The PDK used here is ASAP7 with modified .lib files: the timing, capacitance and power values were changed, while the .lef, .gds and wire RC files are unchanged. All results below are for the modified .lib, and differ from what the original PDK gives.

File: src/rtl/sva_mux_mon.sv
// Multi-channel mux select monitor: checks one-hot encoding and hold stability per channel,
// keeps sticky flags, saturating counts and a first-failure record with a timestamp.
module sva_mux_mon #(
  parameter int N          = 4,
  parameter int CH         = 2,
  parameter bit ALLOW_NULL = 1'b1,
  parameter bit STABLE_CHK = 1'b1,
  parameter int CNT_W      = 8,
  parameter int TS_W       = 16,
  parameter bit SIM_ASSERT = 1'b1,
  localparam int CHW       = (CH > 1) ? $clog2(CH) : 1
) (
  input  logic                clk,
  input  logic                rst,
  input  logic [CH-1:0]       i_en,
  input  logic [CH*N-1:0]     i_sel,
  input  logic [CH-1:0]       i_hold,
  input  logic                i_clr,
  output logic [CH-1:0]       o_err,
  output logic                o_err_any,
  output logic [CH*CNT_W-1:0] o_cnt,
  output logic                o_first_vld,
  output logic [CHW-1:0]      o_first_ch,
  output logic [N-1:0]        o_first_sel,
  output logic [1:0]          o_first_kind,
  output logic [TS_W-1:0]     o_first_ts
);

  localparam logic [CNT_W-1:0] CntMax = '1;

  logic [CH-1:0][N-1:0]     selV;
  logic [CH-1:0][N-1:0]     pSel_q, pSel_d;
  logic [CH-1:0]            pVld_q, pVld_d;
  logic [CH-1:0]            err_q, err_d;
  logic [CH-1:0][CNT_W-1:0] cnt_q, cnt_d;
  logic                     firstVld_q, firstVld_d;
  logic [CHW-1:0]           firstCh_q, firstCh_d;
  logic [N-1:0]             firstSel_q, firstSel_d;
  logic [1:0]               firstKind_q, firstKind_d;
  logic [TS_W-1:0]          tsCnt_q, tsCnt_d;

  logic [CH-1:0]            encViol;
  logic [CH-1:0]            stabViol;
  logic [CH-1:0]            viol;

  assign selV = i_sel;

  // Clearing the lowest set bit leaves zero only for all-zero or one-hot values.
  function automatic logic atMostOne(input logic [N-1:0] s);
    return (s & (s - N'(1))) == '0;
  endfunction

  always_comb begin
    encViol  = '0;
    stabViol = '0;
    for (int c = 0; c < CH; c++) begin
      if (ALLOW_NULL) begin
        encViol[c] = i_en[c] && !atMostOne(selV[c]);
      end else begin
        encViol[c] = i_en[c] && !(atMostOne(selV[c]) && (selV[c] != '0));
      end
      stabViol[c] = STABLE_CHK && i_en[c] && i_hold[c] && pVld_q[c] &&
                    (selV[c] != pSel_q[c]);
    end
  end

  assign viol = encViol | stabViol;

  always_comb begin
    err_d       = err_q;
    cnt_d       = cnt_q;
    firstVld_d  = firstVld_q;
    firstCh_d   = firstCh_q;
    firstSel_d  = firstSel_q;
    firstKind_d = firstKind_q;
    pVld_d      = i_en;
    pSel_d      = pSel_q;
    tsCnt_d     = tsCnt_q + TS_W'(1);

    for (int c = 0; c < CH; c++) begin
      if (i_en[c]) begin
        pSel_d[c] = selV[c];
      end
    end

    if (i_clr) begin
      err_d       = '0;
      cnt_d       = '0;
      firstVld_d  = 1'b0;
      firstCh_d   = '0;
      firstSel_d  = '0;
      firstKind_d = '0;
    end else begin
      for (int c = 0; c < CH; c++) begin
        if (viol[c]) begin
          err_d[c] = 1'b1;
          if (cnt_q[c] != CntMax) begin
            cnt_d[c] = cnt_q[c] + CNT_W'(1);
          end
        end
      end
      // Scanning downwards lets the lowest violating channel overwrite last.
      if (!firstVld_q) begin
        for (int c = CH - 1; c >= 0; c--) begin
          if (viol[c]) begin
            firstVld_d  = 1'b1;
            firstCh_d   = CHW'(c);
            firstSel_d  = selV[c];
            firstKind_d = {stabViol[c], encViol[c]};
          end
        end
      end
    end
  end

  logic [TS_W-1:0] firstTs_q, firstTs_d;

  always_comb begin
    firstTs_d = firstTs_q;
    if (i_clr) begin
      firstTs_d = '0;
    end else if (!firstVld_q && (viol != '0)) begin
      firstTs_d = tsCnt_q;
    end
  end

  always_ff @(posedge clk) begin
    if (rst) begin
      pSel_q      <= '0;
      pVld_q      <= '0;
      err_q       <= '0;
      cnt_q       <= '0;
      firstVld_q  <= 1'b0;
      firstCh_q   <= '0;
      firstSel_q  <= '0;
      firstKind_q <= '0;
      firstTs_q   <= '0;
      tsCnt_q     <= '0;
    end else begin
      pSel_q      <= pSel_d;
      pVld_q      <= pVld_d;
      err_q       <= err_d;
      cnt_q       <= cnt_d;
      firstVld_q  <= firstVld_d;
      firstCh_q   <= firstCh_d;
      firstSel_q  <= firstSel_d;
      firstKind_q <= firstKind_d;
      firstTs_q   <= firstTs_d;
      tsCnt_q     <= tsCnt_d;
    end
  end

  assign o_err        = err_q;
  assign o_err_any    = |err_q;
  assign o_cnt        = cnt_q;
  assign o_first_vld  = firstVld_q;
  assign o_first_ch   = firstCh_q;
  assign o_first_sel  = firstSel_q;
  assign o_first_kind = firstKind_q;
  assign o_first_ts   = firstTs_q;

`ifndef SYNTHESIS
  generate
    if (SIM_ASSERT) begin : gAssert
      for (genvar c = 0; c < CH; c++) begin : gCh
        always_ff @(posedge clk) begin
          if (!rst) begin
            assert (!viol[c])
              else $error("sva_mux_mon: violation on channel %0d, sel=%b", c, selV[c]);
          end
        end
      end
    end
  endgenerate
`endif

endmodule

File: config.mk
export PLATFORM = asap7
export DESIGN_NAME = sva_mux_mon
export DESIGN_NICKNAME = d
export VERILOG_FILES = /design/src/rtl/sva_mux_mon.sv
export SDC_FILE = /design/constraint.sdc
export NUM_CORES = 1
export LEC_CHECK = 0
export ABC_AREA = 0
export BUFFER_PORTS_ARGS = -buffer_cell BUFx2_ASAP7_75t_R
export CORE_ASPECT_RATIO = 1.75
export CORE_UTILIZATION = 37
export CORNER = TC
export DETAILED_ROUTE_END_ITERATION = 8
export PLACE_DENSITY = 0.61
export SYNTH_ARGS = -nofsm -noshare
export SYNTH_HDL_FRONTEND = slang
export SYNTH_SLANG_ARGS = --single-unit
export TC_NLDM_LIB_FILES = /design/modified/asap7sc7p5t_AO_RVT_TT_nldm_211120.lib /design/modified/asap7sc7p5t_INVBUF_RVT_TT_nldm_220122.lib /design/modified/asap7sc7p5t_OA_RVT_TT_nldm_211120.lib /design/modified/asap7sc7p5t_SIMPLE_RVT_TT_nldm_211120.lib /design/modified/asap7sc7p5t_SEQ_RVT_TT_nldm_220123.lib
File: constraint.sdc
# times in ps, capacitances in fF
create_clock -name clk -period 589 [get_ports clk]
set_input_delay 29.45 -clock clk [delete_from_list [all_inputs] [get_ports clk]]
set_output_delay 29.45 -clock clk [all_outputs]
set_load 1 [all_outputs]
File: asap7_excerpts/config.mk
# Some lines of asap7/config.mk
# A value set with ?= is a default, which the design's own settings replace.
export DONT_USE_CELLS          = *x1p*_ASAP7* *xp*_ASAP7*
export DONT_USE_CELLS          += SDF* ICG*
export PLACE_DENSITY ?= 0.60
export MIN_ROUTING_LAYER       ?= M2
export MIN_CLK_ROUTING_LAYER   ?= M4
export MAX_ROUTING_LAYER       ?= M7
File: asap7_excerpts/tech.lef
# Some lines of asap7/lef/asap7_tech_1x_201209.lef
LAYER M2
  TYPE ROUTING ;
  DIRECTION HORIZONTAL ;
  WIDTH 0.018 ;
  PITCH 0.045 0.036 ;
END M2
LAYER M3
  TYPE ROUTING ;
  DIRECTION VERTICAL ;
  PITCH 0.036 ;
  WIDTH 0.018 ;
END M3
LAYER M4
  TYPE ROUTING ;
  DIRECTION HORIZONTAL ;
  PITCH 0.048 ;
  WIDTH 0.024 ;
END M4
LAYER M5
  TYPE ROUTING ;
  DIRECTION VERTICAL ;
  PITCH 0.048 ;
  WIDTH 0.024 ;
END M5
LAYER M6
  TYPE ROUTING ;
  DIRECTION HORIZONTAL ;
  PITCH 0.064 ;
  WIDTH 0.032 ;
END M6
LAYER M7
  TYPE ROUTING ;
  DIRECTION VERTICAL ;
  PITCH 0.064 ;
  WIDTH 0.032 ;
  TYPE ROUTING ;
  DIRECTION VERTICAL ;
END M7
# Some lines of asap7/lef/asap7sc7p5t_28_R_1x_220121a.lef
SITE asap7sc7p5t
  CLASS CORE ;
  SIZE 0.054 BY 0.270 ;
END asap7sc7p5t
File: asap7_excerpts/setRC.tcl
# Some lines of asap7/setRC.tcl
# Resistance in kohm and capacitance in fF, per um of wire. Final timing uses extracted values instead.
set_layer_rc -layer M2 -resistance 4.62311E-02 -capacitance 1.84542E-01
set_layer_rc -layer M3 -resistance 3.63251E-02 -capacitance 1.53955E-01
set_layer_rc -layer M4 -resistance 2.03083E-02 -capacitance 1.89434E-01
set_layer_rc -layer M5 -resistance 1.93005E-02 -capacitance 1.71593E-01
set_layer_rc -layer M6 -resistance 1.18619E-02 -capacitance 1.76146E-01
set_layer_rc -layer M7 -resistance 1.25311E-02 -capacitance 1.47030E-01
set_wire_rc -signal -resistance 3.23151E-02 -capacitance 1.73323E-01
set_wire_rc -clock -resistance 5.13971E-02 -capacitance 1.44549E-01
File: asap7_excerpts/modified/cells.lib
/* Modified .lib (not the original ASAP7 values) */
/* An excerpt, not the whole library; the values are the modified ones that the flow read. Cells:
   for some kinds of gate, the type with the most instances after synthesis of the first run. It
   also covers part of the worst setup path after synthesis of the first run. Some of that path's
   arcs have their delay table, with only the index points near the path's slews and loads. Of an
   arc's conditions, only those that set its delay on the path are kept. Further tables are
   examples, with their first few index points only. All files have the units and conditions of the
   first. Everything else is left out. */
/* /design/modified/asap7sc7p5t_AO_RVT_TT_nldm_211120.lib (modified) */
library (asap7sc7p5t_AO_RVT_TT_nldm_211120) {
  delay_model : table_lookup;
  capacitive_load_unit (1,ff);
  leakage_power_unit : "1pW";
  time_unit : "1ps";
  voltage_unit : "1V";
  nom_voltage : 0.7;
  lu_table_template (delay_template_7x7_x1) {
    variable_1 : input_net_transition;
    variable_2 : total_output_net_capacitance;
  }
  power_lut_template (power_template_7x7_x1) {
    variable_1 : input_transition_time;
    variable_2 : total_output_net_capacitance;
  }
  cell (AOI221x1_ASAP7_75t_R) {
    area : 0.20412;
    leakage_power () {
      value : 149.238;
    }
    pin (Y) {
      direction : output;
      function : "(!A1 * !B1 * !C) + (!A1 * !B2 * !C) + (!A2 * !B1 * !C) + (!A2 * !B2 * !C)";
      timing () {
        related_pin : "A1";
        timing_sense : negative_unate;
        timing_type : combinational;
        cell_rise (delay_template_7x7_x1) {
          index_1 ("5, 10");
          index_2 ("0.72, 1.44");
          values ( \
            "13.5791, 17.6515", \
            "14.8284, 18.9346" \
          );
        }
      }
      internal_power () {
        related_pin : "C";
        when : "(!A1 * !A2 * !B1 * !B2)";
        rise_power (power_template_7x7_x1) {
          index_1 ("5, 10");
          index_2 ("0.72, 1.44, 2.88");
          values ( \
            "0.133518, 0.135512, 0.136108", \
            "0.130627, 0.131618, 0.13232" \
          );
        }
      }
    }
    pin (A1) {
      direction : input;
      capacitance : 0.917568;
    }
    pin (A2) {
      direction : input;
      capacitance : 0.86888;
    }
    pin (B1) {
      direction : input;
      capacitance : 0.917238;
    }
    pin (B2) {
      direction : input;
      capacitance : 0.874749;
    }
    pin (C) {
      direction : input;
      capacitance : 0.904024;
    }
  }
}
/* /design/modified/asap7sc7p5t_INVBUF_RVT_TT_nldm_220122.lib (modified) */
library (asap7sc7p5t_INVBUF_RVT_TT_nldm_211120) {
  lu_table_template (delay_template_7x7_x1) {
    variable_1 : input_net_transition;
    variable_2 : total_output_net_capacitance;
  }
  cell (BUFx2_ASAP7_75t_R) {
    area : 0.0729;
    leakage_power () {
      value : 190.996;
    }
    pin (Y) {
      direction : output;
      function : "A";
      timing () {
        related_pin : "A";
        timing_sense : positive_unate;
        timing_type : combinational;
        cell_rise (delay_template_7x7_x1) {
          index_1 ("5, 10");
          index_2 ("1.44, 2.88");
          values ( \
            "12.3402, 14.7562", \
            "13.6355, 16.0008" \
          );
        }
      }
    }
    pin (A) {
      direction : input;
      capacitance : 0.512908;
    }
  }
  cell (INVx1_ASAP7_75t_R) {
    area : 0.04374;
    leakage_power () {
      value : 92.0858;
    }
    pin (Y) {
      direction : output;
      function : "!A";
      timing () {
        related_pin : "A";
        timing_sense : negative_unate;
        timing_type : combinational;
        cell_rise (delay_template_7x7_x1) {
          index_1 ("5, 10, 20");
          index_2 ("0.72, 1.44, 2.88");
          values ( \
            "7.32158, 10.4317, 16.51", \
            "9.22132, 12.3129, 18.3517", \
            "12.2888, 16.1847, 22.4345" \
          );
        }
      }
    }
    pin (A) {
      direction : input;
      capacitance : 0.632327;
    }
  }
}
/* /design/modified/asap7sc7p5t_OA_RVT_TT_nldm_211120.lib (modified) */
library (asap7sc7p5t_OA_RVT_TT_nldm_211120) {
  lu_table_template (delay_template_7x7_x1) {
    variable_1 : input_net_transition;
    variable_2 : total_output_net_capacitance;
  }
  cell (OA21x2_ASAP7_75t_R) {
    area : 0.10206;
    leakage_power () {
      value : 259.62;
    }
    pin (Y) {
      direction : output;
      function : "(A1 * B) + (A2 * B)";
      timing () {
        related_pin : "A1";
        timing_sense : positive_unate;
        timing_type : combinational;
        cell_rise (delay_template_7x7_x1) {
          index_1 ("5, 10");
          index_2 ("1.44, 2.88, 5.76");
          values ( \
            "15.1451, 17.7931, 22.3892", \
            "16.2372, 18.8834, 23.4737" \
          );
        }
      }
    }
    pin (A1) {
      direction : input;
      capacitance : 0.576871;
    }
    pin (A2) {
      direction : input;
      capacitance : 0.608287;
    }
    pin (B) {
      direction : input;
      capacitance : 0.59556;
    }
  }
}
/* /design/modified/asap7sc7p5t_SIMPLE_RVT_TT_nldm_211120.lib (modified) */
library (asap7sc7p5t_SIMPLE_RVT_TT_nldm_211120) {
  lu_table_template (delay_template_7x7_x1) {
    variable_1 : input_net_transition;
    variable_2 : total_output_net_capacitance;
  }
  power_lut_template (power_template_7x7_x1) {
    variable_1 : input_transition_time;
    variable_2 : total_output_net_capacitance;
  }
  cell (AND2x2_ASAP7_75t_R) {
    area : 0.08748;
    leakage_power () {
      value : 161.769;
    }
    pin (Y) {
      direction : output;
      function : "(A * B)";
      timing () {
        related_pin : "B";
        timing_sense : positive_unate;
        timing_type : combinational;
        cell_rise (delay_template_7x7_x1) {
          index_1 ("5, 10, 20, 40");
          index_2 ("1.44, 2.88");
          values ( \
            "12.6018, 14.9498", \
            "13.6773, 16.0208", \
            "15.6586, 17.9848", \
            "18.9706, 21.3537" \
          );
        }
      }
      internal_power () {
        related_pin : "B";
        rise_power (power_template_7x7_x1) {
          index_1 ("5, 10");
          index_2 ("1.44, 2.88");
          values ( \
            "0.154085, 0.161061", \
            "0.151109, 0.158008" \
          );
        }
      }
    }
    pin (A) {
      direction : input;
      capacitance : 0.517159;
    }
    pin (B) {
      direction : input;
      capacitance : 0.563165;
    }
  }
  cell (MAJx2_ASAP7_75t_R) {
    area : 0.13122;
    leakage_power () {
      value : 342.155;
    }
    pin (Y) {
      direction : output;
      function : "(A * B) + (A * C) + (B * C)";
      timing () {
        related_pin : "A";
        timing_sense : positive_unate;
        timing_type : combinational;
        cell_rise (delay_template_7x7_x1) {
          index_1 ("5, 10, 20");
          index_2 ("1.44, 2.88");
          values ( \
            "18.5355, 21.8246", \
            "19.7973, 23.0798", \
            "22.564, 25.8337" \
          );
        }
      }
    }
    pin (A) {
      direction : input;
      capacitance : 0.800808;
    }
    pin (B) {
      direction : input;
      capacitance : 1.51113;
    }
    pin (C) {
      direction : input;
      capacitance : 1.28507;
    }
  }
  cell (NAND2x1_ASAP7_75t_R) {
    area : 0.08748;
    leakage_power () {
      value : 85.7614;
    }
    pin (Y) {
      direction : output;
      function : "(!A) + (!B)";
      timing () {
        related_pin : "A";
        timing_sense : negative_unate;
        timing_type : combinational;
        cell_rise (delay_template_7x7_x1) {
          index_1 ("5, 10, 20");
          index_2 ("0.72, 1.44, 2.88");
          values ( \
            "8.50922, 10.9399, 15.6807", \
            "9.91585, 12.4263, 17.1513", \
            "12.9156, 15.3787, 20.1622" \
          );
        }
      }
    }
    pin (A) {
      direction : input;
      capacitance : 0.950576;
    }
    pin (B) {
      direction : input;
      capacitance : 0.950718;
    }
  }
  cell (NOR2x1_ASAP7_75t_R) {
    area : 0.08748;
    leakage_power () {
      value : 98.4754;
    }
    pin (Y) {
      direction : output;
      function : "(!A * !B)";
      timing () {
        related_pin : "A";
        timing_sense : negative_unate;
        timing_type : combinational;
        cell_rise (delay_template_7x7_x1) {
          index_1 ("5, 10");
          index_2 ("0.72, 1.44");
          values ( \
            "7.97669, 10.388", \
            "9.26898, 11.6994" \
          );
        }
      }
    }
    pin (A) {
      direction : input;
      capacitance : 1.17159;
    }
    pin (B) {
      direction : input;
      capacitance : 1.1901;
    }
  }
  cell (OR3x1_ASAP7_75t_R) {
    area : 0.08748;
    leakage_power () {
      value : 154.107;
    }
    pin (Y) {
      direction : output;
      function : "(A) + (B) + (C)";
    }
    pin (A) {
      direction : input;
      capacitance : 0.780792;
    }
    pin (B) {
      direction : input;
      capacitance : 0.730042;
    }
    pin (C) {
      direction : input;
      capacitance : 0.730419;
    }
  }
  cell (OR4x1_ASAP7_75t_R) {
    area : 0.10206;
    pin (Y) {
      direction : output;
      function : "(A) + (B) + (C) + (D)";
      timing () {
        related_pin : "D";
        timing_sense : positive_unate;
        timing_type : combinational;
        cell_fall (delay_template_7x7_x1) {
          index_1 ("20, 40");
          index_2 ("1.44, 2.88");
          values ( \
            "40.1379, 46.2073", \
            "43.2661, 49.3048" \
          );
        }
      }
    }
    pin (A) {
      direction : input;
      capacitance : 0.786951;
    }
    pin (B) {
      direction : input;
      capacitance : 0.728449;
    }
    pin (C) {
      direction : input;
      capacitance : 0.723066;
    }
    pin (D) {
      direction : input;
      capacitance : 0.748746;
    }
  }
  cell (OR5x1_ASAP7_75t_R) {
    area : 0.11664;
    pin (Y) {
      direction : output;
      function : "(A) + (B) + (C) + (D) + (E)";
      timing () {
        related_pin : "D";
        timing_sense : positive_unate;
        timing_type : combinational;
        cell_fall (delay_template_7x7_x1) {
          index_1 ("20, 40");
          index_2 ("1.44, 2.88, 5.76, 11.52");
          values ( \
            "48.1828, 54.8794, 65.7887, 84.693", \
            "51.4603, 58.1372, 69.0479, 87.9639" \
          );
        }
      }
    }
    pin (A) {
      direction : input;
      capacitance : 0.681993;
    }
    pin (B) {
      direction : input;
      capacitance : 0.61996;
    }
    pin (C) {
      direction : input;
      capacitance : 0.617768;
    }
    pin (D) {
      direction : input;
      capacitance : 0.6186;
    }
    pin (E) {
      direction : input;
      capacitance : 0.667846;
    }
  }
  cell (XOR2x2_ASAP7_75t_R) {
    area : 0.16038;
    leakage_power () {
      value : 232.116;
    }
    pin (Y) {
      direction : output;
      function : "(A * !B) + (!A * B)";
      timing () {
        related_pin : "B";
        timing_sense : negative_unate;
        timing_type : combinational;
        when : "A";
        cell_rise (delay_template_7x7_x1) {
          index_1 ("5, 10, 20");
          index_2 ("1.44, 2.88");
          values ( \
            "36.4386, 40.6838", \
            "38.3879, 42.6334", \
            "42.2681, 46.513" \
          );
        }
      }
    }
    pin (A) {
      direction : input;
      capacitance : 0.828753;
    }
    pin (B) {
      direction : input;
      capacitance : 0.874828;
    }
  }
}
/* /design/modified/asap7sc7p5t_SEQ_RVT_TT_nldm_220123.lib (modified) */
library (asap7sc7p5t_SEQ_RVT_TT_nldm_220123) {
  lu_table_template (delay_template_7x7) {
    variable_1 : input_net_transition;
    variable_2 : total_output_net_capacitance;
  }
  power_lut_template (passive_power_template_7x1) {
    variable_1 : input_transition_time;
  }
  cell (DFFHQNx1_ASAP7_75t_R) {
    area : 0.2916;
    leakage_power () {
      value : 252.711;
    }
    pin (QN) {
      direction : output;
      function : "IQN";
      timing () {
        related_pin : "CLK";
        timing_sense : non_unate;
        timing_type : rising_edge;
        cell_fall (delay_template_7x7) {
          index_1 ("5, 10");
          index_2 ("1.44, 2.88, 5.76");
          values ( \
            "39.997, 46.5665, 56.3832", \
            "41.3695, 47.9396, 57.7567" \
          );
        }
      }
    }
    pin (CLK) {
      direction : input;
      capacitance : 0.436757;
      internal_power () {
        when : "(!D * !QN)";
        fall_power (passive_power_template_7x1) {
          index_1 ("5, 10");
          values ( \
            "0.441854, 0.439212" \
          );
        }
      }
    }
    pin (D) {
      direction : input;
      capacitance : 0.514116;
    }
    ff (IQN,IQNN) {
      clocked_on : "CLK";
      next_state : "!D";
    }
  }
}
(results with the modified .lib)
Use of the excerpt's cells after synthesis of the first run
{"lib_cell": "DFFHQNx1", "n": 68, "area_um2": 19.829}
{"lib_cell": "INVx1", "n": 51, "area_um2": 2.231}
{"lib_cell": "AND2x2", "n": 27, "area_um2": 2.362}
{"lib_cell": "BUFx2", "n": 21, "area_um2": 1.531}
{"lib_cell": "OR3x1", "n": 18, "area_um2": 1.575}
{"lib_cell": "AOI221x1", "n": 16, "area_um2": 3.266}
{"lib_cell": "NAND2x1", "n": 15, "area_um2": 1.312}
{"lib_cell": "OA21x2", "n": 14, "area_um2": 1.429}
{"lib_cell": "OR4x1", "n": 10, "area_um2": 1.021}
{"lib_cell": "XOR2x2", "n": 9, "area_um2": 1.443}
{"lib_cell": "NOR2x1", "n": 9, "area_um2": 0.787}
{"lib_cell": "OR5x1", "n": 3, "area_um2": 0.350}
{"lib_cell": "MAJx2", "n": 1, "area_um2": 0.131}
{"lib_cell": "types not in the excerpt (19)", "n": 105, "area_um2": 12.947}
{"lib_cell": "all cells", "n": 367, "area_um2": 50.214}

Slew, load and delay along the worst setup path after synthesis of the first run
No wires, ideal clock.
{"block": "synth_path_start", "path_kind": "register to register", "launch_clk_at_ps": 0.0}
{"lib_cell": "DFFHQNx1", "pins": "CLK to QN", "edges": "rise to fall", "in_slew_ps": 0.0, "fanout": 4, "output_load_fF": 3.15, "arc_delay_ps": 46.1}
{"lib_cell": "OR5x1", "pins": "D to Y", "edges": "fall to fall", "in_slew_ps": 29.0, "fanout": 5, "output_load_fF": 3.79, "arc_delay_ps": 59.8}
{"lib_cell": "OR5x1", "pins": "D to Y", "edges": "fall to fall", "in_slew_ps": 34.4, "fanout": 5, "output_load_fF": 3.69, "arc_delay_ps": 60.3}
{"lib_cell": "OR4x1", "pins": "D to Y", "edges": "fall to fall", "in_slew_ps": 33.9, "fanout": 2, "output_load_fF": 1.44, "arc_delay_ps": 42.3}
{"lib_cell": "XOR2x2", "pins": "B to Y", "edges": "fall to rise", "in_slew_ps": 17.8, "fanout": 1, "output_load_fF": 0.56, "arc_delay_ps": 38.8}
{"lib_cell": "AND2x2", "pins": "B to Y", "edges": "rise to rise", "in_slew_ps": 10.1, "fanout": 1, "output_load_fF": 0.51, "arc_delay_ps": 12.2}
{"block": "synth_capture", "arrival_ps": 259.6, "t_required_ps": 579.9, "slack_ps": 320.3}

(results with the modified .lib)
==> results.sh, run 1 <==
export IMPL_status="completed"
export IMPL_place_area_um2=55.5
export IMPL_dp_cells=509
export IMPL_htree_num_levels=3
export IMPL_grt_pass1_vias=3228
export IMPL_hpwl_um=734
export IMPL_fin_setup_tns_ps=0
export IMPL_seq_area_frac_synth=0.395
export IMPL_ys_warn_count=1
export IMPL_grtUsageTotal=0.0652
export IMPL_syn_area_um2=50.2
export IMPL_firstDrtPassIters=3
export IMPL_hold_viol=0
export IMPL_worstPathCellList="XNOR2x2, OR4x1, AOI21x1, AO21x1, AOI221x1"
export IMPL_worst_pin_slew_ps=189
export IMPL_coreArea_um2=132
export IMPL_cts_buffer_depth=2
export IMPL_synth_cells=367
export IMPL_setup_worst_path_start_class="register"
export IMPL_cp_max_fo=16
export IMPL_viasPerCell=6.27
export IMPL_drive_gt1_frac=0.383
export IMPL_initial_utilization=0.380
export IMPL_timing_final_crit_share=0.600
export IMPL_nNetsFinal=425
export IMPL_hp_class="in2reg"
export IMPL_worst_path_max_delay_cell="AO21x1"
export IMPL_cts_sinks=68
export IMPL_critPathMaxStageDelay_ps=90
export IMPL_cts_setup_buffers=0
export IMPL_synth_area_leaders="DFFHQNx1 39%, AOI221x1 6.5%, AND2x2 4.7%"
export IMPL_vias=3306
export IMPL_io_pins=58
export IMPL_maxSlewHeadroom=0.408
export IMPL_synth_fp_nets=382
export IMPL_wl_m3_um=526
export IMPL_drt_iter0_drc=83
export IMPL_path_buf_inv=0
export IMPL_die_area_um2=188
export IMPL_drv_slew=0
export IMPL_die_h_um=17.4
export IMPL_grt_max_degree=27
export IMPL_path_clk_slew_ps=17
export IMPL_port_buffers=57
export IMPL_cts_root_buf="BUFx4"
export IMPL_dr_wl_m4_um=54
export IMPL_end_kind="register"
export IMPL_layoutNonFillerInstCount=527
export IMPL_cap_violations=0
export IMPL_cts_inserted_buffers=9
export IMPL_rsz0062_at_grt="no"
export IMPL_hold_buffers=2
export IMPL_syn2layout_area_growth_pct=13.6
export IMPL_leakage_nw=58.6
export IMPL_final_area_um2=57.1
export IMPL_critPathKind="reg2reg"
export IMPL_critPathArrivalTime_ps=389
export IMPL_antenna_cells=0
export IMPL_wl_m2_um=326
export IMPL_remaining_drc_errors=0
export IMPL_drtAntennaViolNets=0
export IMPL_clk_latency_ps=43
export IMPL_gp_congestion=0.530
export IMPL_cts_tree="done"
export IMPL_die_width_um=10.8
export IMPL_power_density_nw_per_um2=4100
export IMPL_fmaxAchievable_ghz=2.83
export IMPL_yosysTopAreaCellShare=0.395
export IMPL_fin_skew_ps=2.96
export IMPL_gr_total_overflow=0
export IMPL_drt_wl_total_um=956
export IMPL_cts_resized=0
export IMPL_wl_per_cell_um=1.81
export IMPL_ys_ff_latch=68
export IMPL_synthDistinctLibCells=32
export IMPL_grt_pass1_wl_um=1530
export IMPL_num_rows=56
export IMPL_timing_final_crit_period_ps=354
export IMPL_ir_drop_v=0.00121
export IMPL_crit_required_ps=624
export IMPL_setup_viol=0
export IMPL_syn_area_per_cell_um2=0.137
export IMPL_crit_family="compound AO/OA/AOI/OAI gates"
export IMPL_synth_top_area_cell="DFFHQNx1"
cells in the mapped netlist, drive strengths merged:
library cell,number
AND2,27
AND3,25
AND4,1
AND5,5
AO21,11
AO221,1
AO31,5
AOI21,7
AOI211,7
AOI22,1
AOI221,16
BUF,27
DFFHQN,68
INV,51
MAJ,1
NAND2,16
NOR2,9
NOR3,1
OA21,14
OA211,11
OA221,4
OAI21,7
OR2,4
OR3,18
OR4,10
OR5,3
XNOR2,8
XOR2,9
flip-flops by register name, indices dropped and copies added, names as in the netlist:
name / cells
o_cnt: 16
o_err: 2
o_first_ch: 1
o_first_kind: 2
o_first_sel: 4
o_first_ts: 16
o_first_vld: 1
pSel_q: 8
pVld_q: 2
tsCnt_q: 16
worst paths after layout:
kind | from | end | slack [ps] | cells past startpoint
worst min register to register | o_cnt[15] | o_cnt[15] | 48 | 1
worst min-delay path | i_sel[4] | pSel_q[4] | 11 | 2
worst max register to register | pSel_q[4] | o_first_ts[15] | 235 | 5
worst max-delay path | pSel_q[4] | o_first_ts[15] | 235 | 5
worst register-to-register path: stages, from the launching register on:
cell	delay (ps)
DFFHQNx1	46
XNOR2x2	42
OR4x1	60
AOI21x1	63
AO21x1	90
AOI221x1	43
final cells by class:
type | count | area (µm²)
clock buffers | 10 | 0.991
well taps | 112 | 3.27
inverters | 51 | 2.23
multi-input cells | 221 | 26.0
flip-flops and latches | 68 | 19.8
clock inverters | 6 | 0.452
fillers | 709 | 75.2
repair buffers | 59 | 4.30
cells by family (layout without fill, tap and decap cells):
kind of cell,after synthesis,in the layout,synth area share
AOI/OAI and AO/OA,84,84,0.243
adders and majority gates,1,1,0.00261
xor gates and xnor gates,17,17,0.0543
and+or+nand+nor,119,119,0.218
DFF,68,68,0.395
buffers and inverters,78,126,0.0877
cells in the final DEF, fill, tap and decap left out, types with 2 or more instances in the layout:
master	n
INVx3	3
AO21x1	11
BUFx2	60
NAND2x1	15
INVx1	51
AO31x2	5
OR5x1	3
OR3x1	18
XNOR2x2	8
NOR2x1	9
DFFHQNx1	68
AOI211x1	7
AND3x1	25
OR4x1	10
OA221x2	4
AOI221x1	16
OA21x2	14
BUFx4	9
OAI21x1	7
INVx4	2
AND2x2	27
AOI21x1	7
OR2x2	4
XOR2x2	9
AND5x1	5
OA211x2	11
routing by layer:
metal	global-route usage	part of all wire
M7	0	0
M2	0.121	0.34
M5	0.0307	0.050
M6	0	0
M4	0.0164	0.056
M3	0.147	0.55
report_power, final:
part	internal, W	switching (W)
logic	0.0000167	0.0000237
clock network	0.0000292	0.0000484
registers	0.000111	0.00000529
stage by stage:
step / hold slack, ps / utilization / total power (W) / setup WS [ps]
floorplan: 32.3 / - / 0.000154 / 320
global placement: 47.3 / 0.419 / 0.000160 / 242
detailed placement: 47.3 / 0.419 / 0.000160 / 238
CTS: 9.94 / 0.431 / 0.000236 / 235
global route: 8.52 / 0.431 / 0.000242 / 221
finish: 11.4 / 0.431 / 0.000234 / 235
Note: power is estimated with default switching activity, not from simulation.
==> run 2, diff against run 1 <==
==> constraint.sdc (replaced) <==
# times in ps, capacitances in fF
create_clock -name clk -period 348 [get_ports clk]
set_input_delay 17.4 -clock clk [delete_from_list [all_inputs] [get_ports clk]]
set_output_delay 17.4 -clock clk [all_outputs]
set_load 1 [all_outputs]
(results with the modified .lib)
==> results.sh, run 2 (synthesized netlist as in run 1, its figures left out) <==
export IMPL_status="completed"
export IMPL_critPathArrivalTime_ps=317
export IMPL_drive_gt1_frac=0.395
export IMPL_cts_inserted_buffers=9
export IMPL_dp_cells=513
export IMPL_syn2layout_area_growth_pct=15.0
export IMPL_drt_wl_total_um=954
export IMPL_ir_drop_v=0.00185
export IMPL_hold_viol=0
export IMPL_wl_m3_um=523
export IMPL_die_h_um=17.4
export IMPL_die_area_um2=188
export IMPL_reg2reg_depth=5
export IMPL_cts_setup_buffers=0
export IMPL_setup_worst_path_start_class="register"
export IMPL_remaining_drc_errors=0
export IMPL_cp_max_fo=6
export IMPL_htree_num_levels=3
export IMPL_fin_skew_ps=3.42
export IMPL_cts_sinks=68
export IMPL_place_area_um2=55.8
export IMPL_nNetsFinal=433
export IMPL_dr_wl_m4_um=61
export IMPL_clk_latency_ps=45
export IMPL_firstDrtPassIters=3
export IMPL_drv_slew=0
export IMPL_worstPathCellList="OR5x1, OR5x1, OR4x1, XOR2x2, AND2x2"
export IMPL_cpMostUsedCell="OR5x1"
export IMPL_leakage_nw=59.8
export IMPL_worst_path_max_delay_cell="OR5x1"
export IMPL_rsz0062_at_grt="no"
export IMPL_final_area_um2=57.7
export IMPL_crit_family="simple AND/OR/NAND/NOR gates"
export IMPL_power_density_nw_per_um2=6980
export IMPL_layoutNonFillerInstCount=535
export IMPL_timing_final_crit_period_ps=281
export IMPL_viasPerCell=6.24
export IMPL_end_kind="register"
export IMPL_n_fill_cell=708
export IMPL_fmaxAchievable_ghz=3.56
export IMPL_cp_endpoint="tsCnt_q[15]"
export IMPL_critPathKind="reg2reg"
export IMPL_die_width_um=10.8
export IMPL_antenna_cells=0
export IMPL_fin_setup_tns_ps=0
export IMPL_setup_viol=0
export IMPL_gr_total_overflow=0
export IMPL_timing_rr_start="tsCnt_q[0]"
export IMPL_cts_buffer_depth=2
export IMPL_grt_pass1_wl_um=1550
export IMPL_crit_cells=5
export IMPL_port_buffers=57
export IMPL_timing_final_crit_share=0.806
export IMPL_grtUsageTotal=0.0659
export IMPL_io_pins=58
export IMPL_drt_iter0_drc=66
export IMPL_maxSlewHeadroom=0.461
export IMPL_coreArea_um2=132
export IMPL_path_buf_inv=0
export IMPL_vias=3340
export IMPL_grt_max_degree=27
export IMPL_cap_violations=0
export IMPL_wl_per_cell_um=1.78
export IMPL_worst_pin_slew_ps=172
export IMPL_worst_r2r_setup_slack_ps=67
export IMPL_crit_required_ps=385
export IMPL_r2r_end="tsCnt_q[15]"
export IMPL_path_clk_slew_ps=18
export IMPL_initial_utilization=0.380
export IMPL_fin_util=0.437
export IMPL_hpwl_um=713
export IMPL_drtAntennaViolNets=0
export IMPL_grt_pass1_vias=3447
export IMPL_critPathMaxStageDelay_ps=62
export IMPL_p_total_w=0.000403
export IMPL_gp_congestion=0.522
export IMPL_hp_class="in2reg"
export IMPL_startpoint="tsCnt_q[0]"
export IMPL_cts_tree="done"
export IMPL_final_common_cell="DFFHQNx1"
export IMPL_wl_m2_um=326
export IMPL_num_rows=56
export IMPL_final_cell_mix="68 x DFFHQNx1, 63 x BUFx2, 51 x INVx1, 27 x AND2x2, 25 x AND3x1"
export IMPL_cts_root_buf="BUFx4"
[run 2: power by group]
part	total (W)	internal, W	switching [W]
clock	0.000137	0.0000489	0.0000877
sequential	0.000194	0.000187	0.00000714
combinational	0.0000723	0.0000300	0.0000423
[run 2: worst register-to-register path: stages (launching register included)]
cell,delay [ps]
DFFHQNx1,57
OR5x1,58
OR5x1,63
OR4x1,44
XOR2x2,39
AND2x2,12
[run 2: area by class of cell]
class	instances	area, µm²	area share
multi-input cells	221	26.0	0.450
flip-flops and latches	68	19.8	0.343
repair buffers	67	4.94	0.0856
well taps	112	3.27	0.0566
inverters	51	2.23	0.0386
clock buffers	9	0.919	0.0159
clock inverters	7	0.569	0.00985
[run 2: worst min path at each step]
| stage | from | to | slack (ps) | depth (start not counted) |
|---|---|---|---|---|
| after global routing | i_sel[3] | pSel_q[3] | 0.2 | 2 |
| after global placement | i_en[1] | pVld_q[1] | 35 | 2 |
| final | i_sel[3] | pSel_q[3] | 2 | 2 |
| after detailed placement | i_en[0] | pVld_q[0] | 35 | 2 |
| after floorplan | i_en[0] | pVld_q[0] | 20 | 1 |
| after CTS | i_sel[3] | pSel_q[3] | 0.9 | 2 |
[run 2: layer usage]
layer  global-route usage  part of all wire
M7                      0                 0
M6                      0                 0
M5                 0.0309             0.045
M4                 0.0219             0.064
M3                  0.147              0.55
M2                  0.119              0.34
[run 2: repair_timing]
action | 4_1_cts | 5_1_grt
endpoints found under the hold margin | 4 | 0
hold buffers | 6 | 0
resized for setup | 0 | 0
[run 2: stage by stage]
step / hold WS [ps] / worst slack [ps]
5_1_grt: 0.220 / 59.4
3_3_place_gp: 35.0 / 67.7
6_report: 1.51 / 67.5
4_1_cts: 0.938 / 66.9
3_5_place_dp: 35.4 / 66.0
2_1_floorplan: 20.2 / 79.3
==> run 3, diff against run 2 <==
==> constraint.sdc (replaced) <==
# times in ps, capacitances in fF
create_clock -name clk -period 280 [get_ports clk]
set_input_delay 14 -clock clk [delete_from_list [all_inputs] [get_ports clk]]
set_output_delay 14 -clock clk [all_outputs]
set_load 1 [all_outputs]
(results with the modified .lib)
==> results.sh, run 3 (synthesized netlist as in run 1, its figures left out) <==
export IMPL_fmaxAchievable_ghz=3.95
export IMPL_timing_rr_start="tsCnt_q[9]"
export IMPL_clk_latency_ps=43
export IMPL_drive_gt1_frac=0.414
export IMPL_cap_violations=0
export IMPL_wl_per_cell_um=1.79
export IMPL_intPower_w=0.000350
export IMPL_htree_num_levels=3
export IMPL_timing_final_crit_period_ps=253
export IMPL_seqPwrFrac=0.477
export IMPL_worst_pin_slew_ps=155
export IMPL_worst_path_max_delay_cell="DFFHQNx1"
export IMPL_grt_pass1_wl_um=1620
export IMPL_drt_iter0_drc=57
export IMPL_grtUsageTotal=0.0678
export IMPL_fin_skew_ps=2.62
export IMPL_place_area_um2=56.9
export IMPL_rsz0062_at_grt="no"
export IMPL_cp_max_fo=4
export IMPL_hp_start="i_sel[2]"
export IMPL_io_pins=58
export IMPL_syn2layout_area_growth_pct=17.7
export IMPL_ir_drop_v=0.00195
export IMPL_final_common_cell="DFFHQNx1"
export IMPL_hold_end="pSel_q[2]"
export IMPL_cts_resized=0
export IMPL_status="completed"
export IMPL_coreArea_um2=132
export IMPL_die_width_um=10.8
export IMPL_setup_worst_path_start_class="register"
export IMPL_worstPathCellList="OR4x1, OR5x1, OR4x1, XOR2x2, AND2x2"
export IMPL_worst_r2r_setup_slack_ps=27
export IMPL_grt_max_degree=27
export IMPL_firstDrtPassIters=3
export IMPL_path_clk_slew_ps=16
export IMPL_initial_utilization=0.380
export IMPL_critPathKind="reg2reg"
export IMPL_cts_tree="done"
export IMPL_gr_total_overflow=0
export IMPL_final_area_um2=59.1
export IMPL_cts_inserted_buffers=9
export IMPL_hp_class="in2reg"
export IMPL_num_rows=56
export IMPL_hold_viol=0
export IMPL_vias=3401
export IMPL_setup_slack_ps=27.1
export IMPL_layoutNonFillerInstCount=549
export IMPL_end_kind="register"
export IMPL_timing_final_crit_share=0.903
export IMPL_drt_wl_total_um=981
export IMPL_wl_m3_um=545
export IMPL_dp_cells=526
export IMPL_cts_root_buf="BUFx4"
export IMPL_dr_wl_m4_um=54
export IMPL_r2r_end="tsCnt_q[15]"
export IMPL_place_ws_ps=30.5
export IMPL_drtAntennaViolNets=0
export IMPL_fin_setup_tns_ps=0
export IMPL_antenna_cells=0
export IMPL_port_buffers=57
export IMPL_die_area_um2=188
export IMPL_cts_sinks=68
export IMPL_cpMostUsedCell="OR4x1"
export IMPL_wl_m2_um=337
export IMPL_die_h_um=17.4
export IMPL_remaining_drc_errors=0
export IMPL_combPwrFrac=0.189
export IMPL_drv_slew=0
export IMPL_grt_pass1_vias=3485
export IMPL_setup_viol=0
export IMPL_nNetsFinal=449
export IMPL_p_clk_frac=0.334
export IMPL_critPathArrivalTime_ps=287
export IMPL_min_path_cells=2
export IMPL_reg2reg_depth=5
export IMPL_final_cell_mix="68 x DFFHQNx1, 67 x BUFx2, 51 x INVx1, 27 x AND2x2, 25 x AND3x1"
export IMPL_viasPerCell=6.19
export IMPL_hpwl_um=733
export IMPL_crit_required_ps=314
export IMPL_critPathMaxStageDelay_ps=52
export IMPL_gp_congestion=0.539
export IMPL_power_density_nw_per_um2=8540
export IMPL_leakage_nw=62.9
export IMPL_maxSlewHeadroom=0.515
export IMPL_whs_ps=1.64
export IMPL_switching_share=0.307
export IMPL_cts_buffer_depth=2
export IMPL_p_switching_w=0.000155
run 3: cell types whose count changed in the layout (fill, tap and decap cells not counted):
| cell | delta |
|---|---|
| BUFx2 | +4 |
| BUFx3 | +13 |
| BUFx8 | +2 |
| INVx3 | -1 |
| INVx4 | -3 |
| INVx5 | -1 |
run 3: how the worst max path moves through the flow:
| stage | start | endpoint | slack, ps | depth (start not counted) |
|---|---|---|---|---|
| 6_report | tsCnt_q[9] | tsCnt_q[15] | 27 | 5 |
| 5_1_grt | pSel_q[4] | o_first_ts[3] | 14 | 6 |
| 2_1_floorplan | tsCnt_q[3] | tsCnt_q[15] | 11 | 5 |
| 4_1_cts | pSel_q[4] | o_first_ts[3] | 27 | 6 |
| 3_3_place_gp | tsCnt_q[3] | tsCnt_q[9] | 33 | 6 |
| 3_5_place_dp | tsCnt_q[3] | tsCnt_q[15] | 31 | 5 |
run 3: what timing repair did:
action | 4_1_cts | 5_1_grt
hold endpoints to repair | 6 | 1
hold buffers | 8 | 1
setup buffers | 0 | 0
run 3: worst max-delay path, delay by kind of cell, from the launching register on:
family	cells	cell delay [ps]
xor+xnor	1	39
simple gates	4	152
flops	1	52
run 3: metal layers:
metal	track usage	up-vias	part of all wire
M7	0	-	0
M6	0	0	0
M4	0.0208	43	0.055
M5	0.0276	0	0.045
M2	0.126	1843	0.34
M3	0.152	116	0.56
M1	-	1399	-
run 3: per-stage QoR:
stage	power [W]	utilization
2_1_floorplan	0.000323	-
3_3_place_gp	0.000341	0.431
3_5_place_dp	0.000341	0.431
4_1_cts	0.000508	0.446
5_1_grt	0.000522	0.447
6_report	0.000504	0.447
run 3: power groups by stage:
stage	registers, W	logic (W)	clock network (W)
floorplan	0.000247	0.0000765	0
global placement	0.000247	0.0000939	0
detailed placement	0.000247	0.0000943	0
CTS	0.000241	0.0000963	0.000171
global route	0.000241	0.000101	0.000180
finish	0.000240	0.0000953	0.000169
run 3: final cells by class:
cell class	instances	area, µm²
Clock buffer	12	1.34
Clock inverter	2	0.131
Fill cell	716	73.2
Inverter	51	2.23
Multi-Input combinational cell	221	26.0
Sequential cell	68	19.8
Tap cell	112	3.27
Timing Repair Buffer	83	6.30
